===== src/rtl/data_io_bank.sv =====
// Word RAM plus a bank of per-channel peripheral registers (IN/OUT/EDGE/MASK) with rising-edge interrupt.
// Latency: ReadData is combinational from DataAdr; writes land on the next Clk edge; IN lags pins by 2 cycles; Irq lags EDGE/MASK by 1 cycle.
// Backpressure: none; every access completes in one cycle, and out-of-range accesses read 0 and are otherwise ignored.
//
// Ports:
//   Clk, Reset (sync, active-low)   clock and reset
//   MemWrite, DataAdr, WriteData    single-cycle write port; bits [1:0] of DataAdr are ignored for decode
//   ReadData                        zero-latency read of the addressed RAM word or register
//   peripheralsIn / peripheralsOut  channel c at [c*PW +: PW]; inputs are asynchronous, outputs come straight from OUT
//   Irq                             registered OR of (EDGE & MASK) across all channels
module data_io_bank #(
    parameter int          DATA_W   = 32,
    parameter int          DEPTH    = 64,
    parameter int          CHANNELS = 4,
    parameter int          PW       = 8,
    parameter logic [31:0] IO_BASE  = 32'h0000_0400
) (
    input  logic                     Clk,
    input  logic                     Reset,
    input  logic                     MemWrite,
    input  logic [31:0]              DataAdr,
    input  logic [DATA_W-1:0]        WriteData,
    output logic [DATA_W-1:0]        ReadData,
    input  logic [CHANNELS*PW-1:0]   peripheralsIn,
    output logic [CHANNELS*PW-1:0]   peripheralsOut,
    output logic                     Irq
);
    localparam int          AW        = (DEPTH > 1) ? $clog2(DEPTH) : 1;
    localparam int          NB        = CHANNELS * PW;
    localparam logic [31:0] RAM_LIMIT = 32'(DEPTH * 4);
    localparam logic [31:0] IO_LIMIT  = IO_BASE + 32'(16 * CHANNELS);

    logic [DATA_W-1:0] mem_q [DEPTH];

    logic [NB-1:0] sync1_q, sync1_d;
    logic [NB-1:0] sync2_q, sync2_d;
    logic [NB-1:0] prev_q,  prev_d;
    logic [NB-1:0] edge_q,  edge_d;
    logic [NB-1:0] out_q,   out_d;
    logic [NB-1:0] mask_q,  mask_d;
    logic          irq_q,   irq_d;
    logic [1:0]    warm_q,  warm_d;

    logic                ram_hit;
    logic                io_hit;
    logic [AW-1:0]       word_idx;
    logic [29:0]         io_word;
    logic [1:0]          reg_sel;
    logic [CHANNELS-1:0] ch_sel;
    logic [NB-1:0]       edge_clr;
    logic [NB-1:0]       rise;

    // Address decode. The RAM window is checked first, so if the two regions
    // ever overlap the RAM takes the access.
    assign ram_hit  = (DataAdr < RAM_LIMIT);
    assign io_hit   = !ram_hit && (DataAdr >= IO_BASE) && (DataAdr < IO_LIMIT);
    assign word_idx = DataAdr[AW+1:2];
    assign io_word  = DataAdr[31:2] - IO_BASE[31:2];
    assign reg_sel  = io_word[1:0];

    always_comb begin
        for (int c = 0; c < CHANNELS; c++) begin
            ch_sel[c] = io_hit && (io_word[29:2] == 28'(c));
        end
    end

    // Read mux; PW-bit registers are zero-extended.
    always_comb begin
        ReadData = '0;
        if (ram_hit) begin
            ReadData = mem_q[word_idx];
        end else begin
            for (int c = 0; c < CHANNELS; c++) begin
                if (ch_sel[c]) begin
                    case (reg_sel)
                        2'd0:    ReadData = DATA_W'(sync2_q[c*PW +: PW]);
                        2'd1:    ReadData = DATA_W'(out_q[c*PW +: PW]);
                        2'd2:    ReadData = DATA_W'(edge_q[c*PW +: PW]);
                        default: ReadData = DATA_W'(mask_q[c*PW +: PW]);
                    endcase
                end
            end
        end
    end

    // Register next-state. Edge detection stays disabled for three cycles
    // after reset so the synchroniser and prev stage fill with the real pin
    // level first; pins already high through reset never register as edges.
    always_comb begin
        out_d    = out_q;
        mask_d   = mask_q;
        edge_clr = '0;
        for (int c = 0; c < CHANNELS; c++) begin
            if (MemWrite && ch_sel[c]) begin
                case (reg_sel)
                    2'd1:    out_d[c*PW +: PW]    = WriteData[PW-1:0];
                    2'd2:    edge_clr[c*PW +: PW] = WriteData[PW-1:0];
                    2'd3:    mask_d[c*PW +: PW]   = WriteData[PW-1:0];
                    default: ;
                endcase
            end
        end
        sync1_d = peripheralsIn;
        sync2_d = sync1_q;
        prev_d  = sync2_q;
        warm_d  = (warm_q == 2'd3) ? warm_q : warm_q + 2'd1;
        rise    = (warm_q == 2'd3) ? (sync2_q & ~prev_q) : '0;
        // Hardware set beats a simultaneous write-1-to-clear.
        edge_d  = (edge_q & ~edge_clr) | rise;
        irq_d   = |(edge_q & mask_q);
    end

    always_ff @(posedge Clk) begin
        if (!Reset) begin
            sync1_q <= '0;
            sync2_q <= '0;
            prev_q  <= '0;
            edge_q  <= '0;
            out_q   <= '0;
            mask_q  <= '0;
            irq_q   <= 1'b0;
            warm_q  <= 2'd0;
        end else begin
            sync1_q <= sync1_d;
            sync2_q <= sync2_d;
            prev_q  <= prev_d;
            edge_q  <= edge_d;
            out_q   <= out_d;
            mask_q  <= mask_d;
            irq_q   <= irq_d;
            warm_q  <= warm_d;
        end
    end

    // RAM contents survive reset; only the write is blocked while in reset.
    always_ff @(posedge Clk) begin
        if (Reset && MemWrite && ram_hit) begin
            mem_q[word_idx] <= WriteData;
        end
    end

    assign peripheralsOut = out_q;
    assign Irq            = irq_q;

endmodule


===== config.mk =====
export PLATFORM = ihp-sg13g2
export DESIGN_NAME = data_io_bank
export DESIGN_NICKNAME = d
export VERILOG_FILES = /design/src/rtl/data_io_bank.sv
export SDC_FILE = /design/constraint.sdc
export NUM_CORES = 2
export LEC_CHECK = 0
export ABC_AREA = 1
export BUFFER_PORTS_ARGS = -buffer_cell sg13g2_buf_2
export CORE_AREA = 18 18 688 691
export CTS_CLUSTER_DIAMETER = 100
export DETAILED_ROUTE_END_ITERATION = 8
export DIE_AREA = 0 0 706 709
export MAX_ROUTING_LAYER = Metal4
export PLACE_DENSITY_LB_ADDON = 0.15
export SETUP_SLACK_MARGIN = 0.15
export SYNTH_ARGS = -nofsm -noshare
export SYNTH_HDL_FRONTEND = slang
export SYNTH_SLANG_ARGS = --single-unit

===== constraint.sdc =====
create_clock -name Clk -period 1.9 [get_ports Clk]
set_input_delay 0.19 -clock Clk [delete_from_list [all_inputs] [get_ports Clk]]
set_output_delay 0.19 -clock Clk [all_outputs]
set_load 0.01 [all_outputs]

==> results.toml <==
[placed_design]
dp_slack_ps = -646
gp_congestion = 0.595
place_hpwl_mm = 371
io_buffer_count = 161

[power_and_ir_drop]
power.internal_w = 0.0962
power.density_nw_per_um2 = 463
p_leak_nw = 14300
power_switching_w = 0.0178
irDropWorstVdd_mv = 35.9
clkPwrFrac_pct = 40.5
combPwrFrac_pct = 3.3
seqPwrFrac_pct = 56.2
switching_share_pct = 15.6
p_total_w = 0.114

[grt]
grt_pass1_wl_mm = 706
track_usage_pct = 16.7
grt_pass1_vias = 90558
grt-ovfl-total = 0
antenna_found_initial = 11
grt_max_degree = 17

[timing]
hold_viol = 0
setup_slack_ps = -72.4
rsz0062_at_grt = "yes"
finalCritPeriodShare_pct = 104
clock.fmax_ghz = 0.507
clock_skew_ps = 5.83
drv_slew = 0
fin_crit_ps = 1970
tightest_slew_ps = 494
whs_ps = 168
setup_tns_ps = -619
slew_headroom_pct = 80.3
setup_viol = 22
drv_fanout = 3

[clock_network]
clkSinkCount = 2243
cts_tree = "done"
cts_root_buf = "buf_16"
cts_max_level = 6
clk-insertion-delay-late_ps = 470
numCtsBuffers = 363
max-clock-path-buffers = 4
clk_pin_slew_ps = 30

[yosys]
synth_seq_area_share_pct = 55.8
synth-simple-area-share_pct = 17.2
synth_xor_area_share_pct = 0
synth_seq_cells = 2243
synth_top_area_share_pct = 55.8
synth_comb_area_leader = "simple AND/OR/NAND/NOR gates"
synth.distinct_cells = 29
synthesis.area_um2 = 197000
synth_compound_area_share_pct = 16.3
syn_area_per_cell_um2 = 17.6
postSynthCellCount = 11162
synth_mux_area_share_pct = 0
synth_area_leader_cell = "dfrbpq_1"
yosys-top-cells-area = "dfrbpq_1 56%, o21ai_1 9.8%, nand2_1 9.5%, a22oi_1 4.6%, buf_16 3.9%"
yosysWarnings = 1

[critical_path]
ff2ff_path_depth = 6
cp-startpoint = "DataAdr[3]"
r2r_setup_slack_ps = 790
arrival_ps = 1780
path_class = "input port to output port"
start_kind = "input port"
reg2reg_to = "edge_q[11]"
r2r-start = "warm_q[0]"
endpoint_kind = "output port"
path_max_fanout = 8
crit_required_ps = 1710

[worst_hold_path]
hp-start = "WriteData[10]"
holdPathStages = 3
min_path_type = "input port to register"
whs_endpoint = "mem_q[40][10]"

[floorplanning]
dieArea_um2 = 501000
start_util_pct = 43.9
fp.dieH_um = 709
rows = 177
fp.dieW_um = 706
coreArea_um2 = 448000
nWellTaps = 0
ios = 164

[status]
status = "finished with violations"
violations = "max-fanout violations, negative setup slack"

[route]
wirelength_mm = 486
dr.pass1.iters = 5
detail_route.wl_per_cell_um = 32.3
drc_errors = 0
antenna_left = 0
route.vias.total = 88847
detail_route.vias_per_cell = 5.89
drt_iter0_drc = 5286

[final_layout]
final_net_count = 15126
drive_gt1_share_pct = 19.7
synthToLayoutAreaGrowth_pct = 25.2

[flow_run]
maxCapViolCount = 0
flip-flops by register name, indices dropped and copies added (netlist names):
signal	flops
Irq	1
edge_q	32
mask_q	32
mem_q	2048
peripheralsOut	32
prev_d	32
prev_q	32
sync1_q	32
warm_q	2
through the flow:
step | cell area, µm² | util [%] | std cells
after detailed placement | 222000 | 49.7 | 14550
after global placement | 222000 | 49.6 | 14540
after floorplan | 213000 | - | 13404
after CTS | 245000 | 54.7 | 15051
after global routing | 246000 | 55.0 | 15076
final | 246000 | 55.0 | 15076
metal layers:
layer	track usage [%]	routed length (µm)	part of all wire (%)	up-vias
Metal5	-	0	0	-
Metal2	28.0	242000	50	41607
Metal1	-	-	-	44886
Metal4	0.502	19900	4.1	0
Metal3	20.5	225000	46	2354
cells by family after synthesis:
logic type | Yosys count
compound gates | 3377
buf+inv | 1311
flops | 2243
other cells | 1
simple gates | 4230
cell type report:
type                            instances  area (µm²)
Tie cell                             2243       16300
Antenna cell                            9        49.0
Timing Repair Buffer                 2360       33000
Inverter                              209        1180
Clock inverter                          2        16.3
Fill cell                           24207      202000
Sequential cell                      2243      110000
Clock buffer                          403       18300
Multi-Input combinational cell       7607       67800
worst max-delay path by stage:
stage | endpoint | slack [ps] | cells after the start
after floorplan | mem_q[27][11] | 430 | 16
after global placement | ReadData[22] | -550 | 18
after detailed placement | ReadData[17] | -650 | 20
after CTS | ReadData[9] | -150 | 10
after global routing | ReadData[17] | -250 | 18
final | ReadData[31] | -70 | 19
synth_stat cells (all sizes together):
| master | number |
|---|---|
| dfrbpq | 2243 |
| a22oi | 827 |
| nand4 | 6 |
| nand3b | 32 |
| nand2b | 4 |
| nor2 | 780 |
| nand3 | 109 |
| and2 | 15 |
| nor2b | 15 |
| nor3 | 71 |
| or2 | 2 |
| o21ai | 2135 |
| inv | 209 |
| nand2 | 3195 |
| buf | 1102 |
| tiehi | 1 |
| a21oi | 413 |
| nor4 | 1 |
| a221oi | 2 |
power by group through the flow:
stage	combinational, W	sequential, W	clock [W]
detailed placement	0.00331	0.0646	0
global placement	0.00330	0.0646	0
global route	0.00410	0.0641	0.0480
finish	0.00377	0.0641	0.0461
floorplan	0.00153	0.0646	0
CTS	0.00361	0.0641	0.0463
worst max-delay path, stage by stage:
cell,delay [ps]
buf_16,60
buf_16,70
inv_8,20
nor2_2,120
buf_8,140
buf_16,110
buf_1,80
buf_2,110
buf_2,120
a22oi_1,90
a21oi_1,100
nor2_1,60
nand2_1,50
nand2_2,50
nand2_2,50
nor2_2,40
nor2b_2,130
buf_8,120
buf_8,60
repair_timing:
| item | in CTS | in global routing |
|---|---|---|
| pin swaps | 190 | 157 |
| endpoints found under the hold margin | 109 | 0 |
| endpoints found under the setup margin | 32 | 32 |
| setup buffers | 44 | 16 |
| gates resized for setup | 496 | 212 |
| hold buffers | 52 | 0 |
cell usage in the layout, fill, tap and decap left out:
| cell | n |
|---|---|
| a21oi_1 | 329 |
| a21oi_2 | 84 |
| a221oi_1 | 2 |
| a22oi_1 | 827 |
| and2_1 | 4 |
| and2_2 | 11 |
| antennanp | 9 |
| buf_1 | 902 |
| buf_16 | 533 |
| buf_2 | 498 |
| buf_4 | 355 |
| buf_8 | 423 |
| dfrbpq_1 | 2231 |
| dfrbpq_2 | 12 |
| dlygate4sd3_1 | 52 |
| inv_1 | 200 |
| inv_2 | 7 |
| inv_4 | 2 |
| inv_8 | 2 |
| nand2_1 | 2391 |
| nand2_2 | 804 |
| nand2b_1 | 3 |
| nand2b_2 | 1 |
| nand3_1 | 109 |
| nand3b_1 | 32 |
| nand4_1 | 6 |
| nor2_1 | 563 |
| nor2_2 | 217 |
| nor2b_1 | 12 |
| nor2b_2 | 3 |
| nor3_1 | 50 |
| nor3_2 | 21 |
| nor4_1 | 1 |
| o21ai_1 | 2135 |
| or2_1 | 2 |
| tiehi | 2243 |
Note: power is estimated with default switching activity, not from simulation.
